**config.mk**
```make
export PLATFORM = asap7
export DESIGN_NAME = tone_synth
export DESIGN_NICKNAME = d
export VERILOG_FILES = /design/src/rtl/tone_synth.sv
export SDC_FILE = /design/constraint.sdc
export NUM_CORES = 1
export LEC_CHECK = 0
export BUFFER_PORTS_ARGS = -buffer_cell BUFx2_ASAP7_75t_R
export CAP_MARGIN = 20
export CORE_ASPECT_RATIO = 1.2
export CORE_MARGIN = 0.5
export CORE_UTILIZATION = 58
export CORNER = TC
export DETAILED_ROUTE_END_ITERATION = 7
export PLACE_DENSITY = 0.8
export SLEW_MARGIN = 20
export SYNTH_ARGS = -nofsm -noshare
export SYNTH_HDL_FRONTEND = slang
export SYNTH_SLANG_ARGS = --single-unit
```
**constraint.sdc**
```tcl
# times in ps, capacitances in fF
create_clock -name clk -period 460 [get_ports clk]
set_input_delay 46 -clock clk [delete_from_list [all_inputs] [get_ports clk]]
set_output_delay 46 -clock clk [all_outputs]
set_load 2 [all_outputs]
```
**src/rtl/tone_synth.sv**
```systemverilog
// tone_synth: multi-voice square-wave tone generator.
// Voices are mixed, volume-scaled and rendered as PWM density on one pin.
module tone_synth #(
  parameter int CLK_HZ = 100_000_000,
  parameter int VOICES = 2,
  parameter int VOL_W  = 3,
  parameter int PWM_W  = 8
) (
  input  logic                clk,
  input  logic                rst_n,
  input  logic [6*VOICES-1:0] note,
  input  logic [2*VOICES-1:0] oct,
  input  logic [VOL_W-1:0]    vol,
  output logic [VOICES-1:0]   active,
  output logic                speaker
);

  // Longest half period is C3 shifted down one octave.
  localparam longint HMAX =
    2 * (longint'(382226) * CLK_HZ / 100000000);
  localparam int HW = $clog2(HMAX + 1);

  localparam int SCALE =
    (2**PWM_W - 1) / (VOICES * (2**VOL_W - 1));
  localparam int SW = $clog2(VOICES + 1);

  // Half periods in 100 MHz cycles, C3 (code 1) .. B5 (code 36).
  localparam int HB [36] = '{
    382226,
    360773,
    340524,
    321412,
    303373,
    286346,
    270274,
    255105,
    240787,
    227273,
    214517,
    202477,
    191113,
    180387,
    170262,
    160706,
    151686,
    143173,
    135137,
    127553,
    120394,
    113636,
    107258,
    101238,
    95557,
    90193,
    85131,
    80353,
    75843,
    71587,
    67569,
    63776,
    60197,
    56818,
    53629,
    50619
  };

  logic [HW-1:0] rom [36];

  for (genvar i = 0; i < 36; i++) begin : g_rom
    assign rom[i] =
      HW'(longint'(HB[i]) * CLK_HZ / 100000000);
  end

  function automatic logic [HW-1:0] half_of(
    input logic [5:0] n,
    input logic [1:0] o
  );
    logic [HW-1:0] h;
    h = '0;
    if (n >= 6'd1 && n <= 6'd36) h = rom[n - 6'd1];
    case (o)
      2'd1:    h = h >> 1;
      2'd2:    h = h << 1;
      default: h = h;
    endcase
    return h;
  endfunction

  logic [HW-1:0]     nxt      [VOICES];
  logic [HW-1:0]     cur_half [VOICES];
  logic [HW-1:0]     cnt      [VOICES];
  logic [VOICES-1:0] sq;

  logic [SW-1:0]     s;
  logic [PWM_W-1:0]  level;
  logic [PWM_W-1:0]  pwm_cnt;
  logic [PWM_W-1:0]  duty_q;

  // Half period each voice would load if sampled this cycle.
  always_comb begin
    for (int v = 0; v < VOICES; v++) begin
      nxt[v] = half_of(note[6*v +: 6], oct[2*v +: 2]);
    end
  end

  // Voice counters: pitch reloads only on half-period boundaries.
  always_ff @(posedge clk or negedge rst_n) begin
    if (!rst_n) begin
      for (int v = 0; v < VOICES; v++) begin
        cur_half[v] <= '0;
        cnt[v]      <= '0;
      end
      sq <= '0;
    end else begin
      for (int v = 0; v < VOICES; v++) begin
        if (cur_half[v] == '0) begin
          cnt[v]      <= '0;
          cur_half[v] <= nxt[v];
          sq[v]       <= (nxt[v] != '0);
        end else if (cnt[v] == cur_half[v] - HW'(1)) begin
          cnt[v]      <= '0;
          cur_half[v] <= nxt[v];
          sq[v]       <= (nxt[v] != '0) && !sq[v];
        end else begin
          cnt[v] <= cnt[v] + HW'(1);
        end
      end
    end
  end

  // A voice sounds whenever it holds a nonzero half period.
  always_comb begin
    active = '0;
    for (int v = 0; v < VOICES; v++) begin
      active[v] = (cur_half[v] != '0);
    end
  end

  // Mix level: count of high voices times volume times scale.
  always_comb begin
    s = '0;
    for (int v = 0; v < VOICES; v++) begin
      s = s + SW'(sq[v]);
    end
    level = PWM_W'(32'(s) * 32'(vol) * 32'(SCALE));
  end

  // PWM carrier; duty is latched once per carrier period.
  always_ff @(posedge clk or negedge rst_n) begin
    if (!rst_n) begin
      pwm_cnt <= '0;
      duty_q  <= '0;
      speaker <= 1'b0;
    end else begin
      pwm_cnt <= pwm_cnt + PWM_W'(1);
      if (pwm_cnt == '1) duty_q <= level;
      speaker <= (pwm_cnt < duty_q);
    end
  end

endmodule
```
**asap7_excerpts/config.mk**
```make
# Some lines of asap7/config.mk
# A value set with ?= is a default, which the design's own settings replace.
export DONT_USE_CELLS          = *x1p*_ASAP7* *xp*_ASAP7*
export DONT_USE_CELLS          += SDF* ICG*
export IO_PLACER_H             ?= M4
export IO_PLACER_V             ?= M5
export PLACE_DENSITY ?= 0.60
export MIN_ROUTING_LAYER       ?= M2
export MIN_CLK_ROUTING_LAYER   ?= M4
export MAX_ROUTING_LAYER       ?= M7
```
**asap7_excerpts/tech.lef**
```lef
# Some lines of asap7/lef/asap7_tech_1x_201209.lef
LAYER M2
  TYPE ROUTING ;
  DIRECTION HORIZONTAL ;
  WIDTH 0.018 ;
  PITCH 0.045 0.036 ;
END M2
LAYER M3
  TYPE ROUTING ;
  DIRECTION VERTICAL ;
  PITCH 0.036 ;
  WIDTH 0.018 ;
END M3
LAYER M4
  TYPE ROUTING ;
  DIRECTION HORIZONTAL ;
  PITCH 0.048 ;
  WIDTH 0.024 ;
END M4
LAYER M5
  TYPE ROUTING ;
  DIRECTION VERTICAL ;
  PITCH 0.048 ;
  WIDTH 0.024 ;
END M5
LAYER M6
  TYPE ROUTING ;
  DIRECTION HORIZONTAL ;
  PITCH 0.064 ;
  WIDTH 0.032 ;
END M6
LAYER M7
  TYPE ROUTING ;
  DIRECTION VERTICAL ;
  PITCH 0.064 ;
  WIDTH 0.032 ;
  TYPE ROUTING ;
  DIRECTION VERTICAL ;
END M7
# Some lines of asap7/lef/asap7sc7p5t_28_R_1x_220121a.lef
SITE asap7sc7p5t
  CLASS CORE ;
  SIZE 0.054 BY 0.270 ;
END asap7sc7p5t
```
**asap7_excerpts/setRC.tcl**
```tcl
# Some lines of asap7/setRC.tcl
# Resistance in kohm and capacitance in fF, per um of wire. Final timing uses extracted values instead.
set_layer_rc -layer M2 -resistance 4.62311E-02 -capacitance 1.84542E-01
set_layer_rc -layer M3 -resistance 3.63251E-02 -capacitance 1.53955E-01
set_layer_rc -layer M4 -resistance 2.03083E-02 -capacitance 1.89434E-01
set_layer_rc -layer M5 -resistance 1.93005E-02 -capacitance 1.71593E-01
set_layer_rc -layer M6 -resistance 1.18619E-02 -capacitance 1.76146E-01
set_layer_rc -layer M7 -resistance 1.25311E-02 -capacitance 1.47030E-01
set_wire_rc -signal -resistance 3.23151E-02 -capacitance 1.73323E-01
set_wire_rc -clock -resistance 5.13971E-02 -capacitance 1.44549E-01
```
**asap7_excerpts/cells.lib**
```liberty
/* Parts of the Liberty data used for synthesis and timing (excerpt, values as in the source).
   Cells: for some kinds of gate, the type with the most total area after synthesis (run 1). Some
   cells of the worst setup path after synthesis (run 1) are included. Delay tables are given for
   some arcs of that path, cut to the rows and columns near its slews and loads. Where several
   tables fit an arc's edges, the slowest sets its delay; tables that set no delay on this path are
   left out. The other tables are samples, cut to their first index points. All files have the units
   and conditions of the first. Other cells, attributes and tables are omitted. */
/* asap7/lib/NLDM/asap7sc7p5t_AO_RVT_TT_nldm_211120.lib.gz */
library (asap7sc7p5t_AO_RVT_TT_nldm_211120) {
  delay_model : table_lookup;
  capacitive_load_unit (1,ff);
  leakage_power_unit : "1pW";
  time_unit : "1ps";
  voltage_unit : "1V";
  nom_temperature : 25;
  nom_voltage : 0.7;
  operating_conditions (PVT_0P7V_25C) {
    process : 1;
    temperature : 25;
    voltage : 0.7;
  }
  cell (AO21x1_ASAP7_75t_R) {
    area : 0.08748;
    leakage_power () {
      value : 121.333;
    }
    pin (Y) {
      direction : output;
      function : "(A1 * A2) + (B)";
      max_capacitance : 46.08;
    }
    pin (A1) {
      direction : input;
      capacitance : 0.556025;
    }
    pin (A2) {
      direction : input;
      capacitance : 0.57002;
    }
    pin (B) {
      direction : input;
      capacitance : 0.570737;
    }
  }
}
/* asap7/lib/NLDM/asap7sc7p5t_SEQ_RVT_TT_nldm_220123.lib */
library (asap7sc7p5t_SEQ_RVT_TT_nldm_220123) {
  lu_table_template (delay_template_7x7) {
    variable_1 : input_net_transition;
    variable_2 : total_output_net_capacitance;
  }
  power_lut_template (passive_power_template_7x1) {
    variable_1 : input_transition_time;
  }
  cell (DFFASRHQNx1_ASAP7_75t_R) {
    area : 0.37908;
    leakage_power () {
      value : 288.555;
    }
    pin (QN) {
      direction : output;
      function : "IQN";
      max_capacitance : 46.08;
      timing () {
        related_pin : "CLK";
        timing_sense : non_unate;
        timing_type : rising_edge;
        cell_fall (delay_template_7x7) {
          index_1 ("5, 10");
          index_2 ("1.44, 2.88, 5.76");
          values ( \
            "58.133, 67.2161, 80.6453", \
            "59.8579, 68.9454, 82.3745" \
          );
        }
      }
    }
    pin (CLK) {
      direction : input;
      capacitance : 0.462899;
      internal_power () {
        when : "(!D * !RESETN * !SETN * !QN)";
        rise_power (passive_power_template_7x1) {
          index_1 ("5, 10, 20");
          values ( \
            "0.267014, 0.264108, 0.259228" \
          );
        }
      }
    }
    pin (D) {
      direction : input;
      capacitance : 0.561679;
    }
    pin (RESETN) {
      direction : input;
      capacitance : 0.73979;
    }
    pin (SETN) {
      direction : input;
      capacitance : 1.07945;
    }
    ff (IQN,IQNN) {
      clear : "!SETN";
      clocked_on : "CLK";
      next_state : "!D";
      preset : "!RESETN";
    }
  }
}
/* asap7/lib/NLDM/asap7sc7p5t_SIMPLE_RVT_TT_nldm_211120.lib.gz */
library (asap7sc7p5t_SIMPLE_RVT_TT_nldm_211120) {
  lu_table_template (delay_template_7x7_x1) {
    variable_1 : input_net_transition;
    variable_2 : total_output_net_capacitance;
  }
  cell (AND2x2_ASAP7_75t_R) {
    area : 0.08748;
    leakage_power () {
      value : 149.786;
    }
    pin (Y) {
      direction : output;
      function : "(A * B)";
      max_capacitance : 92.16;
      timing () {
        related_pin : "B";
        timing_sense : positive_unate;
        timing_type : combinational;
        cell_rise (delay_template_7x7_x1) {
          index_1 ("5, 10, 20");
          index_2 ("1.44, 2.88, 5.76");
          values ( \
            "19.3874, 22.9997, 29.2926", \
            "21.042, 24.6474, 30.9179", \
            "24.0901, 27.6689, 33.958" \
          );
        }
      }
    }
    pin (A) {
      direction : input;
      capacitance : 0.483326;
    }
    pin (B) {
      direction : input;
      capacitance : 0.526322;
    }
  }
  cell (OR3x1_ASAP7_75t_R) {
    area : 0.08748;
    pin (Y) {
      direction : output;
      function : "(A) + (B) + (C)";
      max_capacitance : 46.08;
      timing () {
        related_pin : "C";
        timing_sense : positive_unate;
        timing_type : combinational;
        cell_fall (delay_template_7x7_x1) {
          index_1 ("10, 20, 40, 80");
          index_2 ("0.72, 1.44, 2.88");
          values ( \
            "29.074, 32.6708, 38.621", \
            "31.1625, 34.7543, 40.6799", \
            "34.8504, 38.4776, 44.4442", \
            "40.131, 43.9123, 50.0861" \
          );
        }
      }
    }
    pin (A) {
      direction : input;
      capacitance : 0.591509;
    }
    pin (B) {
      direction : input;
      capacitance : 0.553062;
    }
    pin (C) {
      direction : input;
      capacitance : 0.553348;
    }
  }
  cell (XOR2x2_ASAP7_75t_R) {
    area : 0.16038;
    leakage_power () {
      value : 239.295;
    }
    pin (Y) {
      direction : output;
      function : "(A * !B) + (!A * B)";
      max_capacitance : 92.16;
      timing () {
        related_pin : "B";
        timing_sense : negative_unate;
        timing_type : combinational;
        when : "A";
        cell_rise (delay_template_7x7_x1) {
          index_1 ("10, 20, 40");
          index_2 ("1.44, 2.88");
          values ( \
            "34.2749, 38.0655", \
            "37.7394, 41.5295", \
            "43.6157, 47.4716" \
          );
        }
      }
    }
    pin (A) {
      direction : input;
      capacitance : 0.920837;
    }
    pin (B) {
      direction : input;
      capacitance : 0.972031;
    }
  }
}
```
# ---- The excerpt's cells in the synthesized netlist (run 1)
# cell_type n area_um2
set synth_cells_by_type {}
lappend synth_cells_by_type {DFFASRHQNx1 96 36.392}
lappend synth_cells_by_type {AO21x1 104 9.098}
lappend synth_cells_by_type {AND2x2 86 7.523}
lappend synth_cells_by_type {XOR2x2 46 7.377}
lappend synth_cells_by_type {OR3x1 61 5.336}
lappend synth_cells_by_type {{other types (35)} 753 77.624}
lappend synth_cells_by_type {{all cells} 1146 143.351}

# ---- Cell delays on the worst setup path before layout (run 1)
# No wires, ideal clock.
dict set report synth_path_start {
  path_type {register -> register}
  launch_clk_at_ps 0.0
}
# cell_type arc edges input_slew_ps output_load_fF cell_delay_ps
set synth_arcs {}
lappend synth_arcs {DFFASRHQNx1 {CLK to QN} {rise to fall} 0.0 4.61 73.5}
lappend synth_arcs {OR5x1 {E to Y} {fall to fall} 49.1 3.25 66.1}
lappend synth_arcs {OR4x1 {D to Y} {fall to fall} 34.0 3.63 55.5}
lappend synth_arcs {OR4x1 {D to Y} {fall to fall} 33.7 3.63 55.4}
lappend synth_arcs {OR4x1 {D to Y} {fall to fall} 33.7 2.67 51.6}
lappend synth_arcs {OR4x1 {D to Y} {fall to fall} 27.6 3.06 52.2}
lappend synth_arcs {OR3x1 {C to Y} {fall to fall} 30.1 1.55 37.1}
lappend synth_arcs {XOR2x2 {B to Y} {fall to rise} 18.3 0.53 34.7}
lappend synth_arcs {AND2x2 {B to Y} {rise to rise} 9.0 0.56 18.5}
dict set report synth_path_end {
  t_arrival_ps 444.6
  required_time_ps 441.2
  path_slack_ps -3.4
}

==> run metrics, run 1 <==
Port-buffer cells=23; Max VDD drop=0.00168 V; CTS Buffer Depth=2; core outline area=around 240 um2; fmax=2290 MHz; CP Max Fanout=14; crit end category=register; worst clock skew=5.91 ps; average wire per standard cell=2.02 um; setup TNS=0 ps; unrepaired setup endpoints after global routing=false; post-CTS setup buffers=0; CTS clk-pin slew, worst paths=31 ps; switching fraction of total power=41.2%; grt total ovfl=0; DRC viols=0; vias=11100; Top FF cell, synth=DFFASRHQNx1; CP peak stage delay=76 ps; Pint=approximately 260 uW; DRT Pass-1 Iters=4; M4 Wirelength=233 um; Syn Inst Count=1146; Ant. Diodes=0; power density over cell area=roughly 2900 nW/um2; vias in the first global route=approximately 9600; Die Wd=15.4 um; gr usage total=12.0%; clock power share=31.6%; Skew-Pair Late Insertion Delay=69 ps; CTS root buf=BUFx4; vias per std cell=8.11; Yosys cell types=40; Die Span Y=roughly 18 um; Post-synth top cells=AO21x1, DFFASRHQNx1, BUFx2; Rows=63; DP HPWL=a little over 2 mm; die area=280 um2; worst setup path category=reg2reg; Routed Wire Length=2.76 mm; Data required, critical path=510 ps; pin count of the biggest net entering global routing=75; Final period util=95.1%; post-route insts no fill=1367; critical-path cell list=AND5x1 > BUFx3 > AND3x1 > AND3x1 > OA21x2 > AND5x1 > OR2x2 > BUFx3 > AO22x1; initial core utilization=58.9%; Mapped Area=143 um2; first-pass GRT wire length=4.47 mm; fin crit period=437 ps; # nets final=1257; ratio of cells with drive above 1 in the final layout=31.1%; Buf+Inv Stages, Crit Path=2; Finished Core Util=62.9%; share of the synthesized area in the top cell type=25.4%; post_cts resized=0; clk sink count=96; Initial DRC Count=348; Num CTS Buffers=9; Slew @ Worst Pin=142 ps; Yosys warnings=1; I/O Pins=24; sequential fraction of the synthesis area=25.4%; Yosys top cell by area=DFFASRHQNx1; Final Hold Fails=0; H-Tree Depth=3; slew margin rel.=55.7%; M2 WL=1.00 mm; wire length on M3=1.49 mm; Final Wtd Congestion=0.548; crit path DAT=487 ps; P_leak=around 0.13 uW; Seq cells post-synth=96; final setup fails=0; Syn-to-layout area delta=6.75%; Sw Pwr=183 uW; placed insts=between 1000 and 1500; hold buffer count at CTS=0; synth top area cells=DFFASRHQNx1, AO21x1, AND2x2; Avg Inst Size Synth=0.125 um2; Post-DRT Antenna Nets=0; ys async rst share=100%; CTS tree=built; count leader, synth=AO21x1; sequential share of power=34.2%; class of the worst hold path=in2reg; Final Slew Violations=0; worst hold margin=10.6 ps; CP max stage cell=DFFASRHQNx1; status=finished clean; type of origin of the critical path=register; critical path's top delay family=simple AND/OR/NAND/NOR gates; Comb power frac=around 34%; max-cap viol count=0
[worst min-delay path, cell delays in order]
cell    delay [ps]
BUFx2           17
AND3x1          15
AO21x1          19
[power by group through the flow]
| stage | sequential (uW) | combinational [uW] | clock [uW] |
|---|---|---|---|
| after floorplan | 157 | 130 | 0 |
| after global placement | 157 | 147 | 0 |
| after detailed placement | 157 | 148 | 0 |
| after CTS | 152 | 148 | 143 |
| after global routing | 152 | 158 | 149 |
| final | 152 | 152 | 140 |
[cell type report]
| cell class | instances | area [um2] |
|---|---|---|
| inverter | 62 | 2.71 |
| sequential | 96 | 36.4 |
| tie | 96 | 4.20 |
| multi-input combinational | 897 | 97.6 |
| timing repair buffer | 74 | 6.58 |
| fill | 1321 | 90.4 |
| tap | 126 | 3.67 |
| clock inverter | 7 | 0.991 |
| clock buffer | 9 | 0.919 |
[worst paths after layout]
| path | from | endpoint | slack, ps | depth (start not counted) |
|---|---|---|---|---|
| max in group asynchronous | rst_n | cnt[37]$_DFF_PN0_ | 379 | 5 |
| min in group asynchronous | rst_n | cur_half[14]$_DFFE_PN0P_ | 18 | 4 |
| worst max-delay path | cur_half[22]$_DFFE_PN0P_ | cur_half[29]$_DFFE_PN0P_ | 23 | 9 |
| worst min register to register | duty_q[5]$_DFFE_PN0P_ | duty_q[5]$_DFFE_PN0P_ | 56 | 1 |
| worst min-delay path | vol[0] | duty_q[1]$_DFFE_PN0P_ | 11 | 3 |
| worst max register to register | cur_half[22]$_DFFE_PN0P_ | cur_half[29]$_DFFE_PN0P_ | 23 | 9 |
[per-stage QoR]
stage               setup slack [ps]  power [uW]  instance area, um2
floorplan                       2.36         287                 148
global placement                37.0         304                 150
detailed placement              29.7         305                 150
CTS                             25.1         442                 152
global route                    14.6         459                 153
finish                          22.6         444                 153
[flip-flops by register name, summed over array words and instances (netlist names)]
signal and cells:
speaker 1, duty_q 5, pwm_cnt 8, cur_half 40, sq 2, cnt 40
[per-layer routing]
layer,vias up,share of wire (%),global-route usage (%)
M2,6143,36,28.8
M1,4258,-,-
M5,0,1.2,1.95
M3,655,54,26.1
M4,31,8.4,1.36
M6,0,0,0
M7,-,0,0
[cell families (layout without fill, tap and decap cells)]
group                      count (synthesis)  after routing  share of synthesized area, %
DFF                                       96             96                          25.4
and+or+nand+nor                          459            459                          29.5
buffers and inverters                    152            152                          6.52
xor gates and xnor gates                  87             87                          9.73
other                                      1             96                        0.0305
adders and majority gates                  7              7                         0.641
AOI/OAI and AO/OA                        344            344                          28.2
[placed cells by master (no fill, tap or decap), drive strengths merged, types with 10 or more instances in the layout]
cell / count
XNOR2: 41
AO221: 21
OA21: 43
BUF: 83
AND3: 67
DFFASRHQN: 96
NAND2: 74
OR3: 61
TIEHI: 96
AND2: 86
AND5: 15
XOR2: 46
OR4: 15
INV: 68
OA211: 28
AO32: 23
AOI211: 13
OAI21: 41
OR2: 21
AO21: 104
AO22: 12
NOR2: 66
AOI21: 14
AND4: 39
AOI221: 10
Note: power is estimated with default switching activity, not from simulation.
==> run 2: changes to the inputs <==
CELL_PAD_IN_SITES_DETAIL_PLACEMENT = 2   (was not set)
CELL_PAD_IN_SITES_GLOBAL_PLACEMENT = 2   (was not set)
CORE_UTILIZATION = 39   (was 58)
==> run 2 against run 1 <==
Sequential share of layout area shrank 0.32 points. Utilization shrank 20 points. Non-clock buffer count grew 11. Clock skew grew 0.76 ps. Global-route usage shrank 1.8 points. Critical path type unchanged. Critical endpoint is now cur_half[36]$_DFFE_PN0P_.
==> run metrics, run 2 (synthesized netlist as in run 1, its figures left out) <==
I/O Pins=24; CTS Buffer Depth=2; pin count of the biggest net entering global routing=68; Top Registers=cnt: 40 flops, cur_half: 40 flops, pwm_cnt: 8 flops; switching fraction of total power=41.9%; Routed Wire Length=3.42 mm; Pint=between 200 and 300 uW; M4 Wirelength=~110 um; fmax=about 2300 MHz; CTS root buf=BUFx4; Sw Pwr=between 150 and 200 uW; crit end category=register; Comb power frac=34.5%; crit path DAT=493 ps; Slew @ Worst Pin=149 ps; Final Wtd Congestion=0.565; grt total ovfl=0; average wire per standard cell=2.43 um; critical-path cell list=AND5x1 > BUFx3 > AND3x1 > AND3x1 > OA21x2 > AND5x1 > NOR2x1 > BUFx3 > NAND2x1 > OA21x2; wire length on M3=1.89 mm; DRC viols=0; class of the worst hold path=in2reg; Critical R2R Launch=cur_half[23]$_DFFE_PN0P_; final setup fails=0; CTS tree=built; Initial DRC Count=236; most frequent cells in the layout=AO21x1, DFFASRHQNx1, TIEHIx1, AND2x2, NAND2x1; vias per std cell=7.81; fillers=2383; initial core utilization=39.5%; Die Span Y=roughly 22 um; Final Hold Fails=0; Post-DRT Antenna Nets=0; Port-buffer cells=23; Skew-Pair Late Insertion Delay=72 ps; r2r setup slk=21 ps; clock power share=31.8%; clk sink count=96; cell area after placement=152 um2; unrepaired setup endpoints after global routing=false; type of origin of the critical path=register; Final Slew Violations=0; Hold Path End=duty_q[1]$_DFFE_PN0P_; dpl ws=roughly 24 ps; gr usage total=between 10 and 15%; Hold Startpoint=vol[0]; Die Wd=18.5 um; # nets final=approximately 1300; core outline area=363 um2; ratio of cells with drive above 1 in the final layout=31.7%; max-cap viol count=0; P_leak=0.131 uW; vias in the first global route=between 10000 and 15000; DP HPWL=roughly 2.6 mm; Total Power=450 uW; Min-Delay Path Depth=3; M2 WL=between 1 and 1.5 mm; CTS clk-pin slew, worst paths=33 ps; H-Tree Depth=3; DRT Pass-1 Iters=4; R2R Path End=cur_half[36]$_DFFE_PN0P_; CP max stage cell=DFFASRHQNx1; Final period util=95.4%; Rows=77; Num CTS Buffers=9; R2R cell count=10; CP Max Fanout=17; worst setup path category=reg2reg; first-pass GRT wire length=5.43 mm; worst clock skew=6.67 ps; leading cell type in the layout, fill and taps excluded=AO21x1; slew margin rel.=53.5%; setup ws final=20.9 ps; Data required, critical path=just over 500 ps; fin crit period=439 ps; status=finished clean; power density over cell area=roughly 2900 nW/um2; Max VDD drop=0.00119 V; sequential share of power=33.7%; hold buffer count at CTS=1; Design Area, Final=155 um2; setup TNS=0 ps; post_cts resized=0; CP peak stage delay=73 ps; CP startpoint=cur_half[23]$_DFFE_PN0P_; vias=11000; Syn-to-layout area delta=8.19%; post-CTS setup buffers=0; Ant. Diodes=0; die area=407 um2
## run 2: cell type report
class,instances,area [um2],area share [%]
Clock buffer,9,0.919,0.592
Clock inverter,7,0.977,0.630
Inverter,62,2.71,1.75
Multi-Input combinational cell,897,97.6,62.9
Sequential cell,96,36.4,23.5
Tap cell,154,4.49,2.90
Tie cell,96,4.20,2.71
Timing Repair Buffer,85,7.83,5.05
## run 2: layer usage
metal  track usage, %  up-vias  part of all wire (%)
M6                  0        0                     0
M2               23.2     6422                    41
M5               1.62        0                   1.0
M4               1.18       23                   3.1
M3               23.2      253                    55
M7                  0        -                     0
M1                  -     4280                     -
## run 2: power groups by stage
stage / registers (uW) / logic (uW) / clock network, uW
after global routing: 152 / 163 / 153
after CTS: 152 / 153 / 146
after floorplan: 157 / 130 / 0
after global placement: 157 / 151 / 0
final: 152 / 155 / 143
after detailed placement: 157 / 152 / 0
## run 2: stage by stage
stage	cells	hold slack, ps	utilization, %
floorplan	1241	24.8	-
global placement	1385	57.3	42.0
detailed placement	1385	57.2	42.0
CTS	1402	2.91	42.6
global route	1406	0.836	42.8
finish	1406	6.07	42.8
## run 2: critical path: cells and delay by family, from the launching register on
| family | cells | cell delay [ps] |
|---|---|---|
| and+or+nand+nor | 6 | 224 |
| buffers and inverters | 2 | 77 |
| DFF | 1 | 73 |
| AOI/OAI and AO/OA | 2 | 44 |
## run 2: how the worst max path moves through the flow
stage | to | slack [ps] | cells past startpoint
after floorplan | cnt[19]$_DFF_PN0_ | 2 | 9
after global placement | cur_half[36]$_DFFE_PN0P_ | 34 | 10
after detailed placement | cur_half[37]$_DFFE_PN0P_ | 24 | 10
after CTS | cur_half[36]$_DFFE_PN0P_ | 19 | 10
after global routing | cur_half[36]$_DFFE_PN0P_ | 6 | 10
final | cur_half[36]$_DFFE_PN0P_ | 21 | 10
